The PDK used here is ASAP7 with modified .lib files: the timing, capacitance and power values were changed, while the .lef, .gds and wire RC files are unchanged. All results below are for the modified .lib, and differ from what the original PDK gives.

File: src/rtl/svc_axi_burst_merge_b.sv
// rtl/svc_axi_burst_merge_b.sv - merges per-beat B responses back into one B per original AW burst
// Burst boundaries come from a FIFO of t_last flags captured on the iterator's issue tap.
module svc_axi_burst_merge_b #(
  parameter int AXI_ID_WIDTH = 4,
  parameter int DEPTH        = 16
) (
  input  logic                    clk,
  input  logic                    rst,
  input  logic                    t_valid,
  input  logic [AXI_ID_WIDTH-1:0] t_id,
  input  logic                    t_last,
  output logic                    t_ready,
  input  logic                    s_bvalid,
  input  logic [AXI_ID_WIDTH-1:0] s_bid,
  input  logic [1:0]              s_bresp,
  output logic                    s_bready,
  output logic                    m_bvalid,
  output logic [AXI_ID_WIDTH-1:0] m_bid,
  output logic [1:0]              m_bresp,
  input  logic                    m_bready
);

  localparam int PW = $clog2(DEPTH);
  localparam int CW = PW + 1;
  localparam logic [CW-1:0] FULL_COUNT = CW'(DEPTH);

  logic [DEPTH-1:0] last_q;
  logic [PW-1:0]    wr_ptr;
  logic [PW-1:0]    rd_ptr;
  logic [CW-1:0]    count;
  logic [1:0]       acc;

  logic       push;
  logic       pop;
  logic       head_last;
  logic [1:0] merged;

  // Responses come back in issue order, so the tap id only matters upstream.
  logic unused_tap_id;
  assign unused_tap_id = ^t_id;

  // Both readies come from registers only; no path from m_bready to s_bready.
  assign t_ready   = (count != FULL_COUNT);
  assign s_bready  = (count != '0) && !m_bvalid;
  assign push      = t_valid && t_ready;
  assign pop       = s_bvalid && s_bready;
  assign head_last = last_q[rd_ptr];
  assign merged    = (s_bresp > acc) ? s_bresp : acc;

  always_ff @(posedge clk) begin
    if (push) begin
      last_q[wr_ptr] <= t_last;
    end
  end

  always_ff @(posedge clk) begin
    if (rst) begin
      wr_ptr <= '0;
      rd_ptr <= '0;
      count  <= '0;
    end else begin
      if (push) begin
        wr_ptr <= wr_ptr + 1'b1;
      end
      if (pop) begin
        rd_ptr <= rd_ptr + 1'b1;
      end
      if (push && !pop) begin
        count <= count + 1'b1;
      end else if (pop && !push) begin
        count <= count - 1'b1;
      end
    end
  end

  // A pop can only happen with m_bvalid low, so set and clear never collide.
  always_ff @(posedge clk) begin
    if (rst) begin
      acc      <= 2'b00;
      m_bvalid <= 1'b0;
      m_bid    <= '0;
      m_bresp  <= 2'b00;
    end else begin
      if (m_bvalid && m_bready) begin
        m_bvalid <= 1'b0;
      end
      if (pop) begin
        if (head_last) begin
          m_bvalid <= 1'b1;
          m_bid    <= s_bid;
          m_bresp  <= merged;
          acc      <= 2'b00;
        end else begin
          acc <= merged;
        end
      end
    end
  end

endmodule

File: config.mk
export PLATFORM = asap7
export DESIGN_NAME = svc_axi_burst_merge_b
export DESIGN_NICKNAME = d
export VERILOG_FILES = /design/src/rtl/svc_axi_burst_merge_b.sv
export SDC_FILE = /design/constraint.sdc
export NUM_CORES = 1
export LEC_CHECK = 0
export ABC_AREA = 1
export BUFFER_PORTS_ARGS = -buffer_cell BUFx4_ASAP7_75t_R
export CAP_MARGIN = 20
export CELL_PAD_IN_SITES_DETAIL_PLACEMENT = 2
export CELL_PAD_IN_SITES_GLOBAL_PLACEMENT = 2
export CORE_MARGIN = 1.5
export CORE_UTILIZATION = 37
export CORNER = TC
export DETAILED_ROUTE_END_ITERATION = 10
export PLACE_DENSITY_LB_ADDON = 0.1
export SLEW_MARGIN = 20
export SYNTH_ARGS = -nofsm -noshare
export SYNTH_HDL_FRONTEND = slang
export SYNTH_SLANG_ARGS = --single-unit
export TC_NLDM_LIB_FILES = /design/modified/asap7sc7p5t_AO_RVT_TT_nldm_211120.lib /design/modified/asap7sc7p5t_INVBUF_RVT_TT_nldm_220122.lib /design/modified/asap7sc7p5t_OA_RVT_TT_nldm_211120.lib /design/modified/asap7sc7p5t_SIMPLE_RVT_TT_nldm_211120.lib /design/modified/asap7sc7p5t_SEQ_RVT_TT_nldm_220123.lib
File: constraint.sdc
# times in ps, capacitances in fF
create_clock -name clk -period 300 [get_ports clk]
set_clock_uncertainty 20 [all_clocks]
set_input_delay 30 -clock clk [delete_from_list [all_inputs] [get_ports clk]]
set_output_delay 30 -clock clk [all_outputs]
set_load 1 [all_outputs]
File: asap7_excerpts/config.mk
# From asap7/config.mk (excerpt)
# The design's config.mk overrides what is set with ?=.
export DONT_USE_CELLS          = *x1p*_ASAP7* *xp*_ASAP7*
export DONT_USE_CELLS          += SDF* ICG*
export IO_PLACER_H             ?= M4
export IO_PLACER_V             ?= M5
export PLACE_DENSITY ?= 0.60
export MIN_ROUTING_LAYER       ?= M2
export MIN_CLK_ROUTING_LAYER   ?= M4
export MAX_ROUTING_LAYER       ?= M7
File: asap7_excerpts/tech.lef
# From asap7/lef/asap7_tech_1x_201209.lef (excerpt)
LAYER M2
  TYPE ROUTING ;
  DIRECTION HORIZONTAL ;
  WIDTH 0.018 ;
  PITCH 0.045 0.036 ;
END M2
LAYER M3
  TYPE ROUTING ;
  DIRECTION VERTICAL ;
  PITCH 0.036 ;
  WIDTH 0.018 ;
END M3
LAYER M4
  TYPE ROUTING ;
  DIRECTION HORIZONTAL ;
  PITCH 0.048 ;
  WIDTH 0.024 ;
END M4
LAYER M5
  TYPE ROUTING ;
  DIRECTION VERTICAL ;
  PITCH 0.048 ;
  WIDTH 0.024 ;
END M5
LAYER M6
  TYPE ROUTING ;
  DIRECTION HORIZONTAL ;
  PITCH 0.064 ;
  WIDTH 0.032 ;
END M6
LAYER M7
  TYPE ROUTING ;
  DIRECTION VERTICAL ;
  PITCH 0.064 ;
  WIDTH 0.032 ;
  TYPE ROUTING ;
  DIRECTION VERTICAL ;
END M7
# From asap7/lef/asap7sc7p5t_28_R_1x_220121a.lef (excerpt)
SITE asap7sc7p5t
  CLASS CORE ;
  SIZE 0.054 BY 0.270 ;
END asap7sc7p5t
File: asap7_excerpts/setRC.tcl
# From asap7/setRC.tcl (excerpt)
# Resistance in kohm and capacitance in fF, per um of wire. Final timing uses extracted values instead.
set_layer_rc -layer M2 -resistance 4.62311E-02 -capacitance 1.84542E-01
set_layer_rc -layer M3 -resistance 3.63251E-02 -capacitance 1.53955E-01
set_layer_rc -layer M4 -resistance 2.03083E-02 -capacitance 1.89434E-01
set_layer_rc -layer M5 -resistance 1.93005E-02 -capacitance 1.71593E-01
set_layer_rc -layer M6 -resistance 1.18619E-02 -capacitance 1.76146E-01
set_layer_rc -layer M7 -resistance 1.25311E-02 -capacitance 1.47030E-01
set_wire_rc -signal -resistance 3.23151E-02 -capacitance 1.73323E-01
set_wire_rc -clock -resistance 5.13971E-02 -capacitance 1.44549E-01
File: asap7_excerpts/modified/cells.lib
/* modified .lib (not the original values) */
/* Excerpt of the modified library that the flow read. Cells: for some kinds of gate, the type with
   the most instances after synthesis of the first run. It also covers part of the worst setup path
   after layout of the first run. Some of that path's arcs have their delay table, with only the
   index points near the path's slews and loads. Of an arc's conditions, only those that set its
   delay on the path are kept. The other tables are samples, cut to their first index points. Units
   and nominal conditions, the same in each file, are given once. Other cells, attributes and tables
   are omitted. */
/* /design/modified/asap7sc7p5t_AO_RVT_TT_nldm_211120.lib (modified) */
library (asap7sc7p5t_AO_RVT_TT_nldm_211120) {
  delay_model : table_lookup;
  capacitive_load_unit (1,ff);
  leakage_power_unit : "1pW";
  time_unit : "1ps";
  voltage_unit : "1V";
  nom_voltage : 0.7;
  lu_table_template (delay_template_7x7_x1) {
    variable_1 : input_net_transition;
    variable_2 : total_output_net_capacitance;
  }
  cell (AO21x1_ASAP7_75t_R) {
    area : 0.08748;
    leakage_power () {
      value : 201.413;
    }
    pin (Y) {
      direction : output;
      function : "(A1 * A2) + (B)";
    }
    pin (A1) {
      direction : input;
      capacitance : 0.489302;
    }
    pin (A2) {
      direction : input;
      capacitance : 0.501618;
    }
    pin (B) {
      direction : input;
      capacitance : 0.502249;
    }
  }
  cell (AOI21x1_ASAP7_75t_R) {
    area : 0.11664;
    pin (Y) {
      direction : output;
      function : "(!A1 * !B) + (!A2 * !B)";
      timing () {
        related_pin : "A2";
        timing_sense : negative_unate;
        timing_type : combinational;
        cell_fall (delay_template_7x7_x1) {
          index_1 ("10, 20, 40");
          index_2 ("2.88, 5.76");
          values ( \
            "10.8536, 16.6858", \
            "12.5676, 18.4177", \
            "15.5012, 21.8221" \
          );
        }
      }
    }
    pin (A1) {
      direction : input;
      capacitance : 0.979018;
    }
    pin (A2) {
      direction : input;
      capacitance : 0.847694;
    }
    pin (B) {
      direction : input;
      capacitance : 0.998246;
    }
  }
}
/* /design/modified/asap7sc7p5t_INVBUF_RVT_TT_nldm_220122.lib (modified) */
library (asap7sc7p5t_INVBUF_RVT_TT_nldm_211120) {
  lu_table_template (delay_template_7x7_x1) {
    variable_1 : input_net_transition;
    variable_2 : total_output_net_capacitance;
  }
  cell (BUFx2_ASAP7_75t_R) {
    area : 0.0729;
    leakage_power () {
      value : 122.783;
    }
    pin (Y) {
      direction : output;
      function : "A";
      timing () {
        related_pin : "A";
        timing_sense : positive_unate;
        timing_type : combinational;
        cell_rise (delay_template_7x7_x1) {
          index_1 ("5, 10");
          index_2 ("1.44, 2.88, 5.76");
          values ( \
            "18.1674, 21.7244, 28.134", \
            "20.0745, 23.5567, 30.0838" \
          );
        }
      }
    }
    pin (A) {
      direction : input;
      capacitance : 0.550307;
    }
  }
  cell (INVx1_ASAP7_75t_R) {
    area : 0.04374;
    leakage_power () {
      value : 55.7631;
    }
    pin (Y) {
      direction : output;
      function : "!A";
      timing () {
        related_pin : "A";
        timing_sense : negative_unate;
        timing_type : combinational;
        cell_rise (delay_template_7x7_x1) {
          index_1 ("5, 10");
          index_2 ("0.72, 1.44");
          values ( \
            "5.87108, 8.36506", \
            "7.39446, 9.87351" \
          );
        }
      }
    }
    pin (A) {
      direction : input;
      capacitance : 0.644725;
    }
  }
}
/* /design/modified/asap7sc7p5t_OA_RVT_TT_nldm_211120.lib (modified) */
library (asap7sc7p5t_OA_RVT_TT_nldm_211120) {
  lu_table_template (delay_template_7x7_x1) {
    variable_1 : input_net_transition;
    variable_2 : total_output_net_capacitance;
  }
  power_lut_template (power_template_7x7_x1) {
    variable_1 : input_transition_time;
    variable_2 : total_output_net_capacitance;
  }
  cell (OA21x2_ASAP7_75t_R) {
    area : 0.10206;
    pin (Y) {
      direction : output;
      function : "(A1 * B) + (A2 * B)";
      timing () {
        related_pin : "A2";
        timing_sense : positive_unate;
        timing_type : combinational;
        cell_fall (delay_template_7x7_x1) {
          index_1 ("5, 10");
          index_2 ("1.44, 2.88");
          values ( \
            "14.9622, 17.1378", \
            "15.8211, 18.0037" \
          );
        }
      }
    }
    pin (A1) {
      direction : input;
      capacitance : 0.515856;
    }
    pin (A2) {
      direction : input;
      capacitance : 0.543949;
    }
    pin (B) {
      direction : input;
      capacitance : 0.532568;
    }
  }
  cell (OAI21x1_ASAP7_75t_R) {
    area : 0.11664;
    leakage_power () {
      value : 166.701;
    }
    pin (Y) {
      direction : output;
      function : "(!A1 * !A2) + (!B)";
      internal_power () {
        related_pin : "B";
        when : "(!A1 * A2)";
        rise_power (power_template_7x7_x1) {
          index_1 ("5, 10, 20");
          index_2 ("0.72, 1.44");
          values ( \
            "0.224411, 0.226821", \
            "0.217874, 0.222239", \
            "0.215033, 0.216309" \
          );
        }
      }
    }
    pin (A1) {
      direction : input;
      capacitance : 1.03453;
    }
    pin (A2) {
      direction : input;
      capacitance : 0.885822;
    }
    pin (B) {
      direction : input;
      capacitance : 1.16314;
    }
  }
}
/* /design/modified/asap7sc7p5t_SIMPLE_RVT_TT_nldm_211120.lib (modified) */
library (asap7sc7p5t_SIMPLE_RVT_TT_nldm_211120) {
  lu_table_template (delay_template_7x7_x1) {
    variable_1 : input_net_transition;
    variable_2 : total_output_net_capacitance;
  }
  power_lut_template (power_template_7x7_x1) {
    variable_1 : input_transition_time;
    variable_2 : total_output_net_capacitance;
  }
  cell (AND3x1_ASAP7_75t_R) {
    area : 0.08748;
    leakage_power () {
      value : 153.155;
    }
    pin (Y) {
      direction : output;
      function : "(A * B * C)";
      timing () {
        related_pin : "A";
        timing_sense : positive_unate;
        timing_type : combinational;
        cell_rise (delay_template_7x7_x1) {
          index_1 ("5, 10, 20");
          index_2 ("0.72, 1.44");
          values ( \
            "14.6751, 17.2094", \
            "15.5433, 18.1092", \
            "17.4636, 19.9557" \
          );
        }
      }
    }
    pin (A) {
      direction : input;
      capacitance : 0.672321;
    }
    pin (B) {
      direction : input;
      capacitance : 0.630437;
    }
    pin (C) {
      direction : input;
      capacitance : 0.629611;
    }
  }
  cell (FAx1_ASAP7_75t_R) {
    area : 0.20412;
    leakage_power () {
      value : 324.649;
    }
    pin (CON) {
      direction : output;
      function : "(!A * !B) + (!A * !CI) + (!B * !CI)";
      timing () {
        related_pin : "CI";
        timing_sense : negative_unate;
        timing_type : combinational;
        when : "(!A * B)";
        cell_rise (delay_template_7x7_x1) {
          index_1 ("5, 10, 20");
          index_2 ("0.72, 1.44");
          values ( \
            "15.9351, 20.9486", \
            "17.2622, 22.2547", \
            "19.8577, 24.9252" \
          );
        }
      }
    }
    pin (SN) {
      direction : output;
      function : "(A * B * !CI) + (A * !B * CI) + (!A * B * CI) + (!A * !B * !CI)";
    }
    pin (A) {
      direction : input;
      capacitance : 2.19235;
    }
    pin (B) {
      direction : input;
      capacitance : 2.39605;
    }
    pin (CI) {
      direction : input;
      capacitance : 1.79335;
    }
  }
  cell (NAND2x1_ASAP7_75t_R) {
    area : 0.08748;
    leakage_power () {
      value : 73.9008;
    }
    pin (Y) {
      direction : output;
      function : "(!A) + (!B)";
      timing () {
        related_pin : "B";
        timing_sense : negative_unate;
        timing_type : combinational;
        cell_rise (delay_template_7x7_x1) {
          index_1 ("20, 40, 80");
          index_2 ("1.44, 2.88, 5.76");
          values ( \
            "11.4103, 15.403, 23.2223", \
            "15.3084, 20.3226, 28.435", \
            "20.8736, 27.6665, 38.0001" \
          );
        }
      }
      internal_power () {
        related_pin : "B";
        rise_power (power_template_7x7_x1) {
          index_1 ("5, 10, 20");
          index_2 ("0.72, 1.44, 2.88");
          values ( \
            "0.1842, 0.191528, 0.197462", \
            "0.176954, 0.182695, 0.189335", \
            "0.169785, 0.174153, 0.18077" \
          );
        }
      }
    }
    pin (A) {
      direction : input;
      capacitance : 1.22783;
    }
    pin (B) {
      direction : input;
      capacitance : 1.22801;
    }
  }
  cell (NOR2x1_ASAP7_75t_R) {
    area : 0.08748;
    leakage_power () {
      value : 79.6009;
    }
    pin (Y) {
      direction : output;
      function : "(!A * !B)";
    }
    pin (A) {
      direction : input;
      capacitance : 1.2517;
    }
    pin (B) {
      direction : input;
      capacitance : 1.27147;
    }
  }
  cell (NOR2x2_ASAP7_75t_R) {
    area : 0.1458;
    pin (Y) {
      direction : output;
      function : "(!A * !B)";
      timing () {
        related_pin : "A";
        timing_sense : negative_unate;
        timing_type : combinational;
        cell_fall (delay_template_7x7_x1) {
          index_1 ("10, 20, 40");
          index_2 ("2.88, 5.76, 11.52");
          values ( \
            "10.3247, 14.1794, 21.7806", \
            "13.1408, 17.0123, 24.5731", \
            "17.5282, 22.395, 30.2332" \
          );
        }
      }
    }
    pin (A) {
      direction : input;
      capacitance : 2.41349;
    }
    pin (B) {
      direction : input;
      capacitance : 2.56354;
    }
  }
  cell (OR3x1_ASAP7_75t_R) {
    area : 0.08748;
    leakage_power () {
      value : 117.556;
    }
    pin (Y) {
      direction : output;
      function : "(A) + (B) + (C)";
      timing () {
        related_pin : "A";
        timing_sense : positive_unate;
        timing_type : combinational;
        cell_rise (delay_template_7x7_x1) {
          index_1 ("5, 10, 20");
          index_2 ("0.72, 1.44");
          values ( \
            "12.3734, 15.2195", \
            "13.9318, 16.7725", \
            "16.6055, 19.4531" \
          );
        }
      }
    }
    pin (A) {
      direction : input;
      capacitance : 0.526443;
    }
    pin (B) {
      direction : input;
      capacitance : 0.492225;
    }
    pin (C) {
      direction : input;
      capacitance : 0.49248;
    }
  }
  cell (XNOR2x2_ASAP7_75t_R) {
    area : 0.16038;
    pin (Y) {
      direction : output;
      function : "(A * B) + (!A * !B)";
      timing () {
        related_pin : "B";
        timing_sense : negative_unate;
        timing_type : combinational;
        when : "!A";
        cell_fall (delay_template_7x7_x1) {
          index_1 ("20, 40");
          index_2 ("1.44, 2.88, 5.76");
          values ( \
            "34.4144, 37.6947, 43.0395", \
            "37.9456, 41.2216, 46.5621" \
          );
        }
      }
    }
    pin (A) {
      direction : input;
      capacitance : 0.81703;
    }
    pin (B) {
      direction : input;
      capacitance : 0.789892;
    }
  }
  cell (XOR2x2_ASAP7_75t_R) {
    area : 0.16038;
    leakage_power () {
      value : 339.799;
    }
    pin (Y) {
      direction : output;
      function : "(A * !B) + (!A * B)";
    }
    pin (A) {
      direction : input;
      capacitance : 0.773503;
    }
    pin (B) {
      direction : input;
      capacitance : 0.816506;
    }
  }
}
/* /design/modified/asap7sc7p5t_SEQ_RVT_TT_nldm_220123.lib (modified) */
library (asap7sc7p5t_SEQ_RVT_TT_nldm_220123) {
  lu_table_template (delay_template_7x7) {
    variable_1 : input_net_transition;
    variable_2 : total_output_net_capacitance;
  }
  power_lut_template (passive_power_template_7x1) {
    variable_1 : input_transition_time;
  }
  cell (DFFHQNx1_ASAP7_75t_R) {
    area : 0.2916;
    leakage_power () {
      value : 291.766;
    }
    pin (QN) {
      direction : output;
      function : "IQN";
      timing () {
        related_pin : "CLK";
        timing_sense : non_unate;
        timing_type : rising_edge;
        cell_fall (delay_template_7x7) {
          index_1 ("20, 40, 80, 160");
          index_2 ("2.88, 5.76");
          values ( \
            "58.1984, 69.5095", \
            "63.3197, 74.6327", \
            "70.3641, 81.6841", \
            "79.8559, 91.1765" \
          );
        }
      }
    }
    pin (CLK) {
      direction : input;
      capacitance : 0.479483;
      internal_power () {
        when : "(!D * !QN)";
        fall_power (passive_power_template_7x1) {
          index_1 ("5, 10");
          values ( \
            "0.550884, 0.547589" \
          );
        }
      }
    }
    pin (D) {
      direction : input;
      capacitance : 0.56441;
    }
    ff (IQN,IQNN) {
      clocked_on : "CLK";
      next_state : "!D";
    }
  }
}
Results with the modified .lib:
# [Yosys cells after proc, flatten, opt, wreduce, memory -nomap -nowiden]
# Index checks and enable logic that the tools add are counted.
[word_totals] reg_bits=38 inputBits=16 wordCells=42
[classes] add_sub_neg=4 n_lt_le_gt_ge=4 eq_ne=1 n_mux=12 n_reduce_logical=13
[op_table] operator="bitwise mux 16 bit" n=1
[op_table] operator="less-than comparator 4 x 5 -> 1 bit (second input constant)" n=2
[op_table] operator="2-to-1 mux 5 bit" n=2
[op_table] operator="adder 4 x 1 -> 4 bit (second input constant)" n=2
[op_table] operator="logical AND 1 bit" n=7
[op_table] operator="adder 5 x 1 -> 5 bit (second input constant)" n=1
[op_table] operator="2-to-1 mux 1 bit" n=5
[op_table] operator="inequality test 5 bit (second input constant)" n=1
[op_table] operator="nonzero test 5 bit" n=1
[op_table] operator="subtractor 5 x 1 -> 5 bit (second input constant)" n=1
[op_table] operator="binary-select mux 1 bit (select 4 bit)" n=1
[op_table] operator="demux 1 bit (select 4 bit)" n=1
[op_table] operator="greater-or-equal comparator 4 x 1 -> 1 bit (second input constant)" n=1
[op_table] operator="2-to-1 mux 2 bit" n=2
[op_table] operator="logical NOT 1 bit" n=3
[op_table] operator="> comparator 2 bit" n=1
[op_table] operator="AND reduction 2 bit" n=1
[op_table] operator="nonzero test 2 bit" n=1

# [Depth between registers and ports, before layout]
# Gate-level depths: netlist of the first run.
[logic_depth] depth_word=6 ltp_mapped=11 depth_no_buf=11

# [Least setup slack after synthesis of the first run]
# Ideal clock, no wire load.
[synth_path] path_kind="reg2reg" from="register count[1]" to="register count[3]" setup_time_ps=4.4 arrival_ps=247.8 path_slack_ps=27.8 stages_incl_launch_ff=12 n_path_buf=0 synth_period_minus_slack_ps=272.2 path_cell_list="DFFHQNx1 -> AND2x2 -> NAND2x2 -> OAI21x1 -> AOI21x1 -> NAND2x1 -> AOI21x1 -> FAx1 -> XNOR2x2 -> NAND2x1 -> OAI21x1 -> OA21x2"
[synth_between] elab_chain_len=6 word_cells_on_any_way=14 classes_between="add/sub: 2; eq/ne: 1; mux: 2; reduce/logical: 9"
[synth_rtl] item="start, declared" line_no="30" text="logic [CW-1:0] count;"
[synth_rtl] item="start signal, assigned" line_no="69" text="count <= count + 1'b1;"
[synth_rtl] item="start signal, assigned" line_no="71" text="count <= count - 1'b1;"
[synth_rtl] item="parallel branches: the longest is 6 deep, another holds subtractor 5 x 1 -> 5 bit"
# Parallel ways; which one is timed is not known. The select of a mux whose other input is x is not followed.
# A chain may end at the register's enable or synchronous reset.

# [Final worst setup path of the first run]
[layout_path] from="register count[3]" to="register count[3]"
# The elaborated chain is that of the path after synthesis.

# [The excerpt's cells in the synthesized netlist of the first run]
[synth_cell_usage] cell_type="INVx1" n=45 area_um2=1.968
[synth_cell_usage] cell_type="DFFHQNx1" n=38 area_um2=11.081
[synth_cell_usage] cell_type="NAND2x1" n=33 area_um2=2.887
[synth_cell_usage] cell_type="OAI21x1" n=28 area_um2=3.266
[synth_cell_usage] cell_type="AO21x1" n=26 area_um2=2.274
[synth_cell_usage] cell_type="OR3x1" n=19 area_um2=1.662
[synth_cell_usage] cell_type="OA21x2" n=15 area_um2=1.531
[synth_cell_usage] cell_type="AOI21x1" n=14 area_um2=1.633
[synth_cell_usage] cell_type="NOR2x1" n=12 area_um2=1.050
[synth_cell_usage] cell_type="AND3x1" n=8 area_um2=0.700
[synth_cell_usage] cell_type="BUFx2" n=3 area_um2=0.219
[synth_cell_usage] cell_type="XOR2x2" n=2 area_um2=0.321
[synth_cell_usage] cell_type="FAx1" n=1 area_um2=0.204
[synth_cell_usage] cell_type="XNOR2x2" n=1 area_um2=0.160
[synth_cell_usage] cell_type="NOR2x2" n=1 area_um2=0.146
[synth_cell_usage] cell_type="other types (7)" n=11 area_um2=1.210
[synth_cell_usage] cell_type="all cells" n=257 area_um2=30.312

# [Worst setup path after layout of the first run, arc by arc]
# Loads are pin plus wire capacitance. Wire resistance can move a delay away from a plain table lookup.
[layout_launch] path_kind="reg2reg" launch_clk_at_ps=57.4
[layout_arcs] cell_type="DFFHQNx1" arc="CLK->QN" edge_in_out="rise->fall" wire_delay_in_ps=0.0 input_transition_ps=40.4 fanout=4 load_cap_fF=3.74 arc_delay_ps=66.5 out_arrival_ps=124.0
[layout_arcs] cell_type="NAND2x1" arc="B->Y" edge_in_out="fall->rise" wire_delay_in_ps=0.5 input_transition_ps=38.2 fanout=2 load_cap_fF=3.11 arc_delay_ps=20.4 out_arrival_ps=144.9
[layout_arcs] cell_type="NOR2x2" arc="A->Y" edge_in_out="rise->fall" wire_delay_in_ps=0.3 input_transition_ps=25.4 fanout=3 load_cap_fF=3.22 arc_delay_ps=14.7 out_arrival_ps=159.9
[layout_arcs] cell_type="AOI21x1" arc="A2->Y" edge_in_out="fall->rise" wire_delay_in_ps=0.3 input_transition_ps=15.6 fanout=4 load_cap_fF=3.79 arc_delay_ps=17.7 out_arrival_ps=177.9
[layout_arcs] cell_type="AOI21x1" arc="A2->Y" edge_in_out="rise->fall" wire_delay_in_ps=0.4 input_transition_ps=29.7 fanout=3 load_cap_fF=5.46 arc_delay_ps=19.1 out_arrival_ps=197.5
[layout_arcs] cell_type="NAND2x1" arc="B->Y" edge_in_out="fall->rise" wire_delay_in_ps=0.6 input_transition_ps=29.7 fanout=2 load_cap_fF=2.25 arc_delay_ps=15.8 out_arrival_ps=213.8
[layout_arcs] cell_type="AOI21x1" arc="A2->Y" edge_in_out="rise->fall" wire_delay_in_ps=0.2 input_transition_ps=19.0 fanout=2 load_cap_fF=3.22 arc_delay_ps=13.0 out_arrival_ps=227.0
[layout_arcs] cell_type="FAx1" arc="CI->CON" edge_in_out="fall->rise" wire_delay_in_ps=0.3 input_transition_ps=18.9 fanout=1 load_cap_fF=0.95 arc_delay_ps=21.2 out_arrival_ps=248.5
[layout_arcs] cell_type="XNOR2x2" arc="B->Y" edge_in_out="rise->fall" wire_delay_in_ps=0.1 input_transition_ps=33.7 fanout=2 load_cap_fF=2.17 arc_delay_ps=38.4 out_arrival_ps=286.9
[layout_arcs] cell_type="NAND2x1" arc="A->Y" edge_in_out="fall->rise" wire_delay_in_ps=0.1 input_transition_ps=13.4 fanout=1 load_cap_fF=1.22 arc_delay_ps=10.5 out_arrival_ps=297.6
[layout_arcs] cell_type="OAI21x1" arc="B->Y" edge_in_out="rise->fall" wire_delay_in_ps=0.1 input_transition_ps=13.3 fanout=1 load_cap_fF=0.58 arc_delay_ps=6.4 out_arrival_ps=304.1
[layout_arcs] cell_type="OA21x2" arc="A2->Y" edge_in_out="fall->fall" wire_delay_in_ps=0.0 input_transition_ps=7.0 fanout=1 load_cap_fF=0.68 arc_delay_ps=14.1 out_arrival_ps=318.3
[layout_capture] arrival_ps=318.3 required_ps=342.8 path_slack_ps=24.5

Results with the modified .lib:
==> out/results.txt, run 1 <==
The run finished with clean final reports. In this run the power density over the cells is 17840 nW/um2. Relative to the synthesized area, the layout overhead comes to 21.07%. Sequential cells account for 37.2% of the total power.

The post-synthesis cell count is 257. Across the run, the number of max-cap violations was 0. The congestion estimate from routability-driven global placement came to 0.5019. The longest clock path from root to sink contains 2 buffers. The clock transition at the registers of the reported paths works out to 42 ps. At the pin with the least slew margin, the transition time is 132.9 ps. Routed wire length per instance: 1.654 um.

Largest incremental delay on the critical path: 67 ps. The worst setup path is captured at a flip-flop. The cell family contributing the most delay on the critical path was compound AO/OA/AOI/OAI gates. Derived from the worst setup path, the maximum achievable clock frequency is 3629 MHz. Row generation in the floorplan step produced 33 rows. The worst path in the final design needs a cycle of 275.5 ps, including I/O delays and setup. Headroom to the max-slew limit came out at 58.47%. Data on the critical path arrives at its endpoint at 318 ps. The cell sitting at the root of the clock tree is a BUFx2_ASAP7_75t_R.

For the area inside the core boundary, the log shows 80.35 um2. From left edge to right edge, the die measures 12.05 um. In this run the mean area of a mapped cell was 0.1179 um2.

The number of buffers and inverters on the critical path works out to 0. Setup repair after global routing left no endpoint under its margin. In the post-synthesis netlist, the biggest area contributors are DFFHQNx1_ASAP7_75t_R (37%), OAI21x1_ASAP7_75t_R (11%), NAND2x1_ASAP7_75t_R (9.5%). Total DRC errors in the routed layout: 0.

When the netlist entered floorplanning its net count stood at 274. For the relative contribution of combinational cells to total power, the log shows 51.8%. The analysis attributes to net switching a power of 285.4 uW.

Traced cell by cell, the critical path runs through NAND2x1 > NOR2x2 > AOI21x1 > AOI21x1 > NAND2x1 > AOI21x1 > FAx1 > XNOR2x2 > NAND2x1 > OAI21x1 > OA21x2. Summing the sequential cell areas from Yosys gives 36.56% of the chip area. The path category of the worst min-delay check was primary input to flip-flop. The number of global-route vias before repair was 2215.

In the routed layout, each cell is associated on average with a via count of 5.819. Effective utilization at floorplan: 37.72%. The tools report the residual overflow from global routing as 0. The number of clock buffers added by TritonCTS is 5. Of the available clock period, the critical path in the final layout requires 91.84%. The die height works out to 12.05 um. The number of hold violations in the final report came out at 0.

The static power due to leakage is 36.47 nW, and the maximum net fanout on the critical path is 4. Summed over its instances, the top area cell type makes up 36.56% of the synthesized netlist area. The first global-routing pass estimated 1055 um of wire. The setup path with the least slack is of type flip-flop to flip-flop. The logs give 0 ps for the setup TNS and 3.251 mV for the worst ir drop on vdd.

For this design the top-level I/O count stands at 25. In this run the remaining antenna-violating nets after routing total 0. Entering global routing, the biggest net connects 18 pins. TritonCTS built the clock tree. Number of synthesized register bits: 38. The tools report the count of warnings emitted by yosys as 1. The internal power is 369.2 uW.

The post-route netlist has 27.10% of its cells at a drive strength greater than 1. Setup violations remaining at the end of the flow were counted as 0. The final max-slew violation count was 0. The number of inserted diodes came out at 0.

For the post-layout net count, the log shows 326. The count of routing violations after the opening detailed-route iteration is 37. The tools report the total routing resource utilization after global routing as 5.504%.

The die covers 145.2 um2. The most frequent standard cell in the layout excluding fill and tap cells was INVx1_ASAP7_75t_R. The H-tree generated during clock tree synthesis spans 2 levels.

The mapped cell area came out at 30.31 um2. The count of buffers added on input and output ports is 20. The filler cells instantiated in the layout total 571. The HPWL after detailed placement is 468.6 um. Clock sink total: 38. Across all layers, the routed design uses 2188 vias. After clock tree synthesis, the setup repair step added 0 buffers. The startpoint kind of the worst setup timing path was a flip-flop.

For the worst setup path, the data required time is 343 ps. The clock reaches the later pin of the worst-skew pair after 59 ps. Wires add up to 622 um. The largest total area in the synthesized netlist belongs to DFFHQNx1_ASAP7_75t_R. After synthesis, the netlist uses 22 different library cells. The clock network accounts for 11.0% of the total power. The run gives 24 ps as the setup slack of the worst register-to-register path. Cell at the slowest stage of the critical path: DFFHQNx1_ASAP7_75t_R.

For this run, the detailed router's first-pass iteration total came to 2. In this run, placement finished with an instance count of 342. The switching portion of total power came out at 43.60%. The filler-free cell count of the finished design is 376.

In the layout the commonest cells are INVx1_ASAP7_75t_R (45), DFFHQNx1_ASAP7_75t_R (38), NAND2x1_ASAP7_75t_R (33).
## worst reg2reg max path, delay by kind of cell, from the launching register on
family	cells	stage delay [ps]
adders and majority gates	1	21
xor gates and xnor gates	1	38
AOI/OAI and AO/OA	5	71
DFF	1	67
and+or+nand+nor	4	63
## Yosys cell counts
| library cell | number |
|---|---|
| AOI211x1_ASAP7_75t_R | 1 |
| AOI21x1_ASAP7_75t_R | 14 |
| OAI22x1_ASAP7_75t_R | 1 |
| FAx1_ASAP7_75t_R | 1 |
| NOR2x2_ASAP7_75t_R | 1 |
| XNOR2x2_ASAP7_75t_R | 1 |
| AND3x1_ASAP7_75t_R | 8 |
| NAND2x2_ASAP7_75t_R | 1 |
| DFFHQNx1_ASAP7_75t_R | 38 |
| OR3x1_ASAP7_75t_R | 19 |
| OA21x2_ASAP7_75t_R | 15 |
| INVx3_ASAP7_75t_R | 1 |
| AO21x1_ASAP7_75t_R | 26 |
| BUFx2_ASAP7_75t_R | 3 |
| XOR2x2_ASAP7_75t_R | 2 |
| INVx1_ASAP7_75t_R | 45 |
| NOR2x1_ASAP7_75t_R | 12 |
| AND2x2_ASAP7_75t_R | 5 |
| BUFx6f_ASAP7_75t_R | 1 |
| OAI21x1_ASAP7_75t_R | 28 |
| NAND2x1_ASAP7_75t_R | 33 |
| BUFx3_ASAP7_75t_R | 1 |
## layout make-up
class	instances	area [um2]	share of cell area (%)
Multi-Input combinational cell	168	16.74	45.61
Sequential cell	38	11.08	30.19
Clock inverter	2	0.1458	0.3973
Timing Repair Buffer	50	4.287	11.68
Clock buffer	6	0.4811	1.311
Inverter	46	2.041	5.562
Tap cell	66	1.925	5.244
## sequential cells by signal (all words and copies together) (netlist names)
register and flops:
acc 2, count 5, last_q 16, m_bid 4, m_bresp 2, m_bvalid 1
rd_ptr 4, wr_ptr 4
## per-stage QoR
step	worst slack [ps]	hold slack (ps)	power (mW)	area [um2]	util [%]
2_1_floorplan	27.77	4.072	0.5316	30.31	-
3_3_place_gp	27.76	24.00	0.5843	34.18	42.53
3_5_place_dp	25.64	24.64	0.5885	34.18	42.53
4_1_cts	23.30	1.569	0.6620	36.55	45.49
5_1_grt	15.25	0.6524	0.6887	36.70	45.67
6_report	24.47	4.859	0.6546	36.70	45.67
## power groups by stage
stage / logic [mW] / registers (mW) / clock network, mW
2_1_floorplan: 0.286 / 0.246 / 0
3_3_place_gp: 0.333 / 0.251 / 0
3_5_place_dp: 0.337 / 0.251 / 0
4_1_cts: 0.343 / 0.244 / 0.0748
5_1_grt: 0.362 / 0.247 / 0.0797
6_report: 0.339 / 0.243 / 0.0721
## routing by layer
layer	global-route usage [%]	wire length (um)
M2	12.79	286
M3	10.84	296
M4	1.378	21
M5	1.643	18
M6	0	0
M7	0	0
## what timing repair did
item | 4_1_cts | 5_1_grt
hold buffers | 24 | 2
resized for setup | 0 | 0
hold endpoints to repair | 18 | 2
## cells by family (layout without fill, tap and decap cells)
kind of cell / count (synthesis) / in the layout / share of synthesized area, %
AOI/OAI and AO/OA: 85 / 85 / 29.77
xor gates and xnor gates: 3 / 3 / 1.587
adders and majority gates: 1 / 1 / 0.6734
buffers and inverters: 51 / 104 / 8.225
DFF: 38 / 38 / 36.56
and+or+nand+nor: 79 / 79 / 23.18
## path summary, 6_finish.rpt
path	endpoint	startpoint	cells past startpoint
setup reg to reg	count[3]	count[3]	11
setup / recovery	count[3]	count[3]	11
hold reg to reg	m_bid[0]	m_bid[0]	1
hold / removal	m_bid[1]	s_bid[1]	5
Power figures use the tool's default switching activity.
==> run 2, diff against run 1 <==
CORE_UTILIZATION = 40   (was 37)
clock period = 330 ps   (was 300 ps; I/O delays follow)
Results with the modified .lib:
==> out/results.txt, run 2 (same netlist as run 1, synthesis figures left out) <==
The flow ran to the end, and the final reports show no timing, DRC or antenna violations. The clock latency on the worst-skew pair was 58 ps (was 59 ps). The global-route M3 utilization is 11.84% (was 10.84%), and the worst path arrival time is 319 ps (was 318 ps). The run gives 35.79 nW (was 36.47 nW) as the static power due to leakage.

The tools report the M4 routing resource usage after global routing as 1.257% (was 1.378%). Registers with the most flip-flops: last_q (16), count (5) (unchanged). The number of top-level design ports is 25 (unchanged). Category of the worst setup path capture point: a flip-flop (unchanged). The tools report the H-tree level count as 2 (unchanged). The final number of setup-violating endpoints came out at 0 (unchanged).

The run gives 3.288 mV (was 3.251 mV) as the worst ir drop on vdd. The utilization after layout is 49.70% (was 45.67%), and the total routing resource utilization after global routing is 5.895% (was 5.504%). The maximum number of pins on one net before global-route repair is 18 (unchanged), and the final period utilization is 88.29% (was 91.84%). Worst max-slew margin expressed relative to the limit: 58.54% (was 58.47%). The most frequent standard cell in the layout excluding fill and tap cells was INVx1_ASAP7_75t_R (unchanged).

The switching portion of total power is 43.87% (was 43.60%), and the overall power consumption is 590.7 uW (was 654.6 uW). The number of vias after detailed routing is 2172 (was 2188). The tools report the max-cap check violation count as 0 (unchanged).

The run gives 38 (unchanged) as the clock sink total. The detail-routed via count per cell came out at 5.967 (was 5.819). The transition time at the pin with the least slew margin was 132.7 ps (was 132.9 ps); the horizontal extent of the die was 11.71 um (was 12.05 um). Highest-utilization routing layer at the global route stage: M2 (unchanged). The tools report the post-DP HPWL as 462.5 um (was 468.6 um). The tools report the endpoint of the worst hold-timing path as acc[1] (was m_bid[1]). The effective utilization at floorplan is 41.92% (was 37.72%), and the setup TNS is 0 ps (unchanged).

The area growth from synthesis to layout was 18.57% (was 21.07%). The residual antenna-violating net count after detailed routing was 0 (unchanged); the M2 demand-to-capacity share in global routing was 14.09% (was 12.79%). The detailed-route wire length is 633 um (was 622 um), and the number of inserted diodes is 0 (unchanged). The power density relative to cell area works out to 16440 nW/um2 (was 17840 nW/um2). The run gives 35.94 um2 (was 36.70 um2) as the final instance area. The tools report the number of filler instances in the final layout as 537 (was 571). Number of flip-flops in the largest register: 16 (unchanged).

The worst-case reg-to-reg path depth was 10 (was 11). The buffer depth of the longest clock path came out at 2 (unchanged). The hold path startpoint is s_bresp[1] (was s_bid[1]). The tools report the root buffer selected by CTS as BUFx2_ASAP7_75t_R (unchanged). TritonCTS built the clock tree.

The net switching power was 259.1 uW (was 285.4 uW). The CTS buffer count was 5 (unchanged); the number of port buffers was 20 (unchanged). Number of cells on the worst hold path: 4 (was 5). The maximum frequency from static timing analysis is 3432 MHz (was 3629 MHz).

The run gives 0 (unchanged) as the final max-slew violation count. The worst flop-to-flop path startpoint is count[1] (was count[3]). The relative contribution of combinational cells to total power came out at 50.6% (was 51.8%). The share of total power in sequential cells was 38.4% (was 37.2%).

Largest register by flop count: last_q (unchanged). The clock network power share is 11.1% (was 11.0%). The run gives 18 (was 37) as the count of routing violations after the opening detailed-route iteration. The tools report the startpoint kind of the worst setup timing path as a flip-flop (unchanged).

The clock transition at the registers of the reported paths was 40 ps (was 42 ps). The die area came out at 137.0 um2 (was 145.2 um2). The routed wire length per instance works out to 1.739 um (was 1.654 um). The internal power came out at 331.6 uW (was 369.2 uW). The critical path class was flip-flop to flip-flop (unchanged). The post-route minimum period was 291.4 ps (was 275.5 ps); the fraction of final layout cells with drive strength greater than 1 was 25.17% (was 27.10%). The maximum net fanout on the critical path was 10 (was 4); the final hold slack was 4.811 ps (was 4.859 ps).

For the required time of the critical path, the log shows 358 ps (was 343 ps). Endpoint of the worst register-to-register path: count[3] (unchanged). The number of hold violations in the final report is 0 (unchanged).

The area of placed instances came out at 33.71 um2 (was 34.18 um2). Path category of the worst min-delay check: primary input to flip-flop (unchanged). The post-layout net count is 318 (was 326), and the number of global-route vias before repair is 2229 (was 2215). The area inside the core boundary is 72.32 um2 (was 80.35 um2). Setup repair after global routing left no endpoint under its margin. The tools report the placement row count as 31 (was 33). The run gives 1061 um (was 1055 um) as the wire length of the first global-routing pass.

The die height is 11.71 um (was 12.05 um), and the residual overflow from global routing is 0 (unchanged). Placer congestion estimate: 0.5053 (was 0.5019). The setup slack of the worst register-to-register path was 39 ps (was 24 ps). For the number of detailed-routing iterations run before antenna repair, the log shows 3 (was 2).

Highest-count cells in the layout ignoring fill and taps: INVx1_ASAP7_75t_R (45), DFFHQNx1_ASAP7_75t_R (38), NAND2x1_ASAP7_75t_R (33) (unchanged). Total DRC errors in the routed layout: 0 (unchanged).
[run 2: cell types whose count changed in the layout (fill, tap and decap cells not counted)]
cell / change
BUFx3_ASAP7_75t_R: -4
BUFx2_ASAP7_75t_R: -4
[run 2: critical path, stage by stage (launching register included)]
cell and delay [ps]:
DFFHQNx1_ASAP7_75t_R 73, AND2x2_ASAP7_75t_R 23, NAND2x2_ASAP7_75t_R 7, OAI21x1_ASAP7_75t_R 25, AOI21x1_ASAP7_75t_R 24, NAND2x1_ASAP7_75t_R 16
AOI21x1_ASAP7_75t_R 13, FAx1_ASAP7_75t_R 21, XNOR2x2_ASAP7_75t_R 39, OAI21x1_ASAP7_75t_R 8, OA21x2_ASAP7_75t_R 13
[run 2: layout make-up]
type	instances	area, um2	share of cell area (%)
Clock inverter	2	0.1458	0.4057
Tap cell	62	1.808	5.030
Inverter	46	2.041	5.680
Multi-Input combinational cell	168	16.74	46.57
Sequential cell	38	11.08	30.83
Timing Repair Buffer	42	3.645	10.14
Clock buffer	6	0.4811	1.339
[run 2: metal layers]
| metal | wire (um) | part of all wire, % |
|---|---|---|
| M7 | 0 | 0 |
| M6 | 0 | 0 |
| M5 | 16 | 2.5 |
| M4 | 18 | 2.8 |
| M3 | 298 | 47 |
| M2 | 300 | 47 |
[run 2: how the worst max path moves through the flow]
stage / to / startpoint / cells after the start / slack, ps
3_3_place_gp: count[3] / count[1] / 11 / 44
4_1_cts: count[3] / count[1] / 11 / 36
5_1_grt: count[3] / count[1] / 10 / 27
3_5_place_dp: count[3] / count[0] / 11 / 43
2_1_floorplan: count[3] / count[1] / 11 / 58
6_report: count[3] / count[1] / 10 / 39
[run 2: power by group through the flow]
stage | Combinational [mW] | Sequential, mW | Clock (mW)
floorplan | 0.260 | 0.223 | 0
global placement | 0.293 | 0.233 | 0
finish | 0.299 | 0.227 | 0.0653
global route | 0.318 | 0.230 | 0.0700
CTS | 0.302 | 0.227 | 0.0669
detailed placement | 0.295 | 0.233 | 0
[run 2: timing repair]
action | in CTS | in global routing
setup buffers | 0 | 0
endpoints found under the hold margin | 17 | 0
resized for setup | 0 | 0
hold buffers | 22 | 0
[run 2: metrics by stage]
step	setup WS, ps	std cells
after detailed placement	42.70	334
after global placement	44.26	334
after CTS	35.90	364
final	38.64	364
after floorplan	57.77	257
after global routing	27.36	364
==> run 3, diff against run 2 <==
CORE_MARGIN = 1   (was 1.5)
REMOVE_ABC_BUFFERS = 1   (was unset)
Results with the modified .lib:
==> out/results.txt, run 3 (same netlist as run 1, synthesis figures left out) <==
The area of placed instances is 33.71 um2 (unchanged). The worst ir drop on vdd came out at 3.309 mV (was 3.288 mV). The logs give 0 (unchanged) for the total of cells resized after clock tree synthesis and 4 (was 3) for the number of detailed-routing iterations run before antenna repair.

The run gives 266 um (was 300 um) as the wire length the detailed router placed on M2. The H-tree level count was 2 (unchanged); the M3 layer wire length in the routed design was 322 um (was 298 um). Static power due to leakage: 35.96 nW (was 35.79 nW). The horizontal extent of the die works out to 10.71 um (was 11.71 um). Wire length of the first global-routing pass: 1054 um (was 1061 um).

The number of inserted diodes was 0 (unchanged). For the setup TNS, the log shows 0 ps (unchanged). The post-placement setup slack came out at 43.02 ps (was 42.70 ps).

Cell family contributing the most delay on the critical path: compound AO/OA/AOI/OAI gates (unchanged). For the total M4 wirelength after detailed routing, the log shows 26 um (was 18 um). The root buffer selected by CTS was BUFx2_ASAP7_75t_R (unchanged). The share of total power in sequential cells came out at 37.9% (was 38.4%). The flow ran to the end, and the final reports show no timing, DRC or antenna violations.

The number of port buffers is 20 (unchanged), and the area inside the core boundary is 72.32 um2 (unchanged). The clock transition at the registers of the reported paths is 39 ps (was 40 ps). The tools report the category of the worst setup path capture point as a flip-flop (unchanged). The tools report the clock network power share as 11.8% (was 11.1%). The run gives 339.1 uW (was 331.6 uW) as the internal power.

Highest-count cells in the layout ignoring fill and taps: INVx1_ASAP7_75t_R (45), DFFHQNx1_ASAP7_75t_R (38), NAND2x1_ASAP7_75t_R (33) (unchanged). The routed wire length per instance is 1.750 um (was 1.739 um). The post-DP HPWL was 459.1 um (was 462.5 um); the count of routing violations after the opening detailed-route iteration was 12 (was 18). The worst max-slew margin expressed relative to the limit came out at 58.48% (was 58.54%).

For the maximum number of pins on one net before global-route repair, the log shows 18 (unchanged). The run gives 0 (unchanged) as the residual antenna-violating net count after detailed routing. The residual overflow from global routing was 0 (unchanged); the die height was 10.71 um (was 11.71 um). For the post-layout net count, the log shows 318 (unchanged). The placement row count came out at 31 (unchanged).

Startpoint kind of the worst setup timing path: a flip-flop (unchanged). Most frequent standard cell in the layout excluding fill and tap cells: INVx1_ASAP7_75t_R (unchanged). The worst-case reg-to-reg path depth works out to 11 (was 10). The post-route minimum period is 287.2 ps (was 291.4 ps).

Registers with the most flip-flops: last_q (16), count (5) (unchanged). The required time of the critical path is 372 ps (was 358 ps), and the number of cells on the worst hold path is 4 (unchanged). Switching portion of total power: 43.19% (was 43.87%).

The critical path class is flip-flop to flip-flop (unchanged). The effective utilization at floorplan is 41.92% (unchanged), and the number of flip-flops in the largest register is 16 (unchanged). Number of top-level design ports: 25 (unchanged). The buffer depth of the longest clock path is 2 (unchanged), and the final max-slew violation count is 0 (unchanged). The run gives 257.8 uW (was 259.1 uW) as the net switching power. The largest register by flop count is last_q (unchanged). The CTS buffer count was 5 (unchanged); the number of cells on the critical path was 11 (was 10). The max-cap check violation count is 0 (unchanged), and the power density relative to cell area is 16550 nW/um2 (was 16440 nW/um2). The die area is 114.6 um2 (was 137.0 um2), and the final number of setup-violating endpoints is 0 (unchanged). Maximum frequency from static timing analysis: 3482 MHz (was 3432 MHz). The number of buffers inserted to repair setup after CTS was 0 (unchanged). The fraction of final layout cells with drive strength greater than 1 works out to 25.17% (unchanged). The detail-routed via count per cell came out at 6.088 (was 5.967). The placer congestion estimate is 0.4993 (was 0.5053). The detailed-route wire length is 637 um (was 633 um). The tools report the overall power consumption as 596.9 uW (was 590.7 uW).

Number of hold violations in the final report: 0 (unchanged). The maximum net fanout on the critical path is 10 (unchanged), and the number of vias after detailed routing is 2216 (was 2172). The largest incremental delay on the critical path was 73 ps (about the same). Path category of the worst min-delay check: primary input to flip-flop (unchanged).

Area growth from synthesis to layout: 19.00% (was 18.57%). The cell at the slowest stage of the critical path is DFFHQNx1_ASAP7_75t_R (unchanged). The tools report the number of global-route vias before repair as 2282 (was 2229). TritonCTS built the clock tree.

Cell-by-cell trace of the critical path: AND2x2 > NAND2x2 > OAI21x1 > AOI21x1 > NAND2x1 > AOI21x1 > FAx1 > XNOR2x2 > NAND2x1 > OAI21x1 > OA21x2 (was AND2x2 > NAND2x2 > OAI21x1 > AOI21x1 > NAND2x1 > AOI21x1 > FAx1 > XNOR2x2 > OAI21x1 > OA21x2). Setup repair after global routing left no endpoint under its margin. The clock sink total came out at 38 (unchanged). The tools report the total DRC errors in the routed layout as 0 (unchanged). The run gives 58 ps (about the same) as the clock latency on the worst-skew pair. Hold buffer count at cts: 22 (unchanged). The run gives 329 ps (was 319 ps) as the worst path arrival time.

The transition time at the pin with the least slew margin came out at 132.9 ps (was 132.7 ps). Relative contribution of combinational cells to total power: 50.2% (was 50.6%). For the total routing resource utilization after global routing, the log shows 7.370% (was 5.895%). Final period utilization: 87.02% (was 88.29%).

The number of buffers and inverters on the critical path was 0 (unchanged); the final instance area was 36.07 um2 (was 35.94 um2). Setup slack of the critical path after layout: 42.85 ps (was 38.64 ps).
run 3: final cells by class:
class                           instances  area [um2]
Inverter                               46       2.041
Clock buffer                            8      0.7582
Fill cell                             512       36.25
Sequential cell                        38       11.08
Multi-Input combinational cell        168       16.74
Timing Repair Buffer                   42       3.645
Tap cell                               62       1.808
run 3: power by group through the flow:
| stage | logic, mW | clock network [mW] | registers [mW] |
|---|---|---|---|
| finish | 0.300 | 0.0707 | 0.227 |
| global route | 0.318 | 0.0750 | 0.230 |
| CTS | 0.302 | 0.0723 | 0.227 |
| detailed placement | 0.296 | 0 | 0.234 |
| global placement | 0.291 | 0 | 0.233 |
| floorplan | 0.250 | 0 | 0.228 |
run 3: worst min-delay path, stage by stage:
cell                delay [ps]
BUFx2_ASAP7_75t_R           16
BUFx4_ASAP7_75t_R           28
AO21x1_ASAP7_75t_R          15
AND3x1_ASAP7_75t_R          10
run 3: routing by layer:
layer,share of wire [%],vias up,global-route usage [%]
M1,-,919,-
M2,42,1212,16.09
M3,51,61,15.45
M4,4.1,24,1.947
M5,3.3,0,2.063
M6,0,0,0
M7,0,-,0
run 3: worst paths after layout:
| kind | from | slack (ps) | endpoint |
|---|---|---|---|
| worst max-delay path | count[1] | 43 | count[3] |
| worst min-delay path | s_bresp[1] | 6 | acc[1] |
| worst max register to register | count[1] | 43 | count[3] |
| worst min register to register | m_bid[3] | 22 | m_bid[3] |
run 3: metrics by stage:
stage | std cells | utilization (%) | hold slack, ps
after CTS | 364 | 49.88 | 4.129
after global placement | 334 | 46.61 | 24.28
after detailed placement | 334 | 46.61 | 24.57
after floorplan | 252 | - | 7.072
after global routing | 364 | 49.88 | 2.158
final | 364 | 49.88 | 5.876
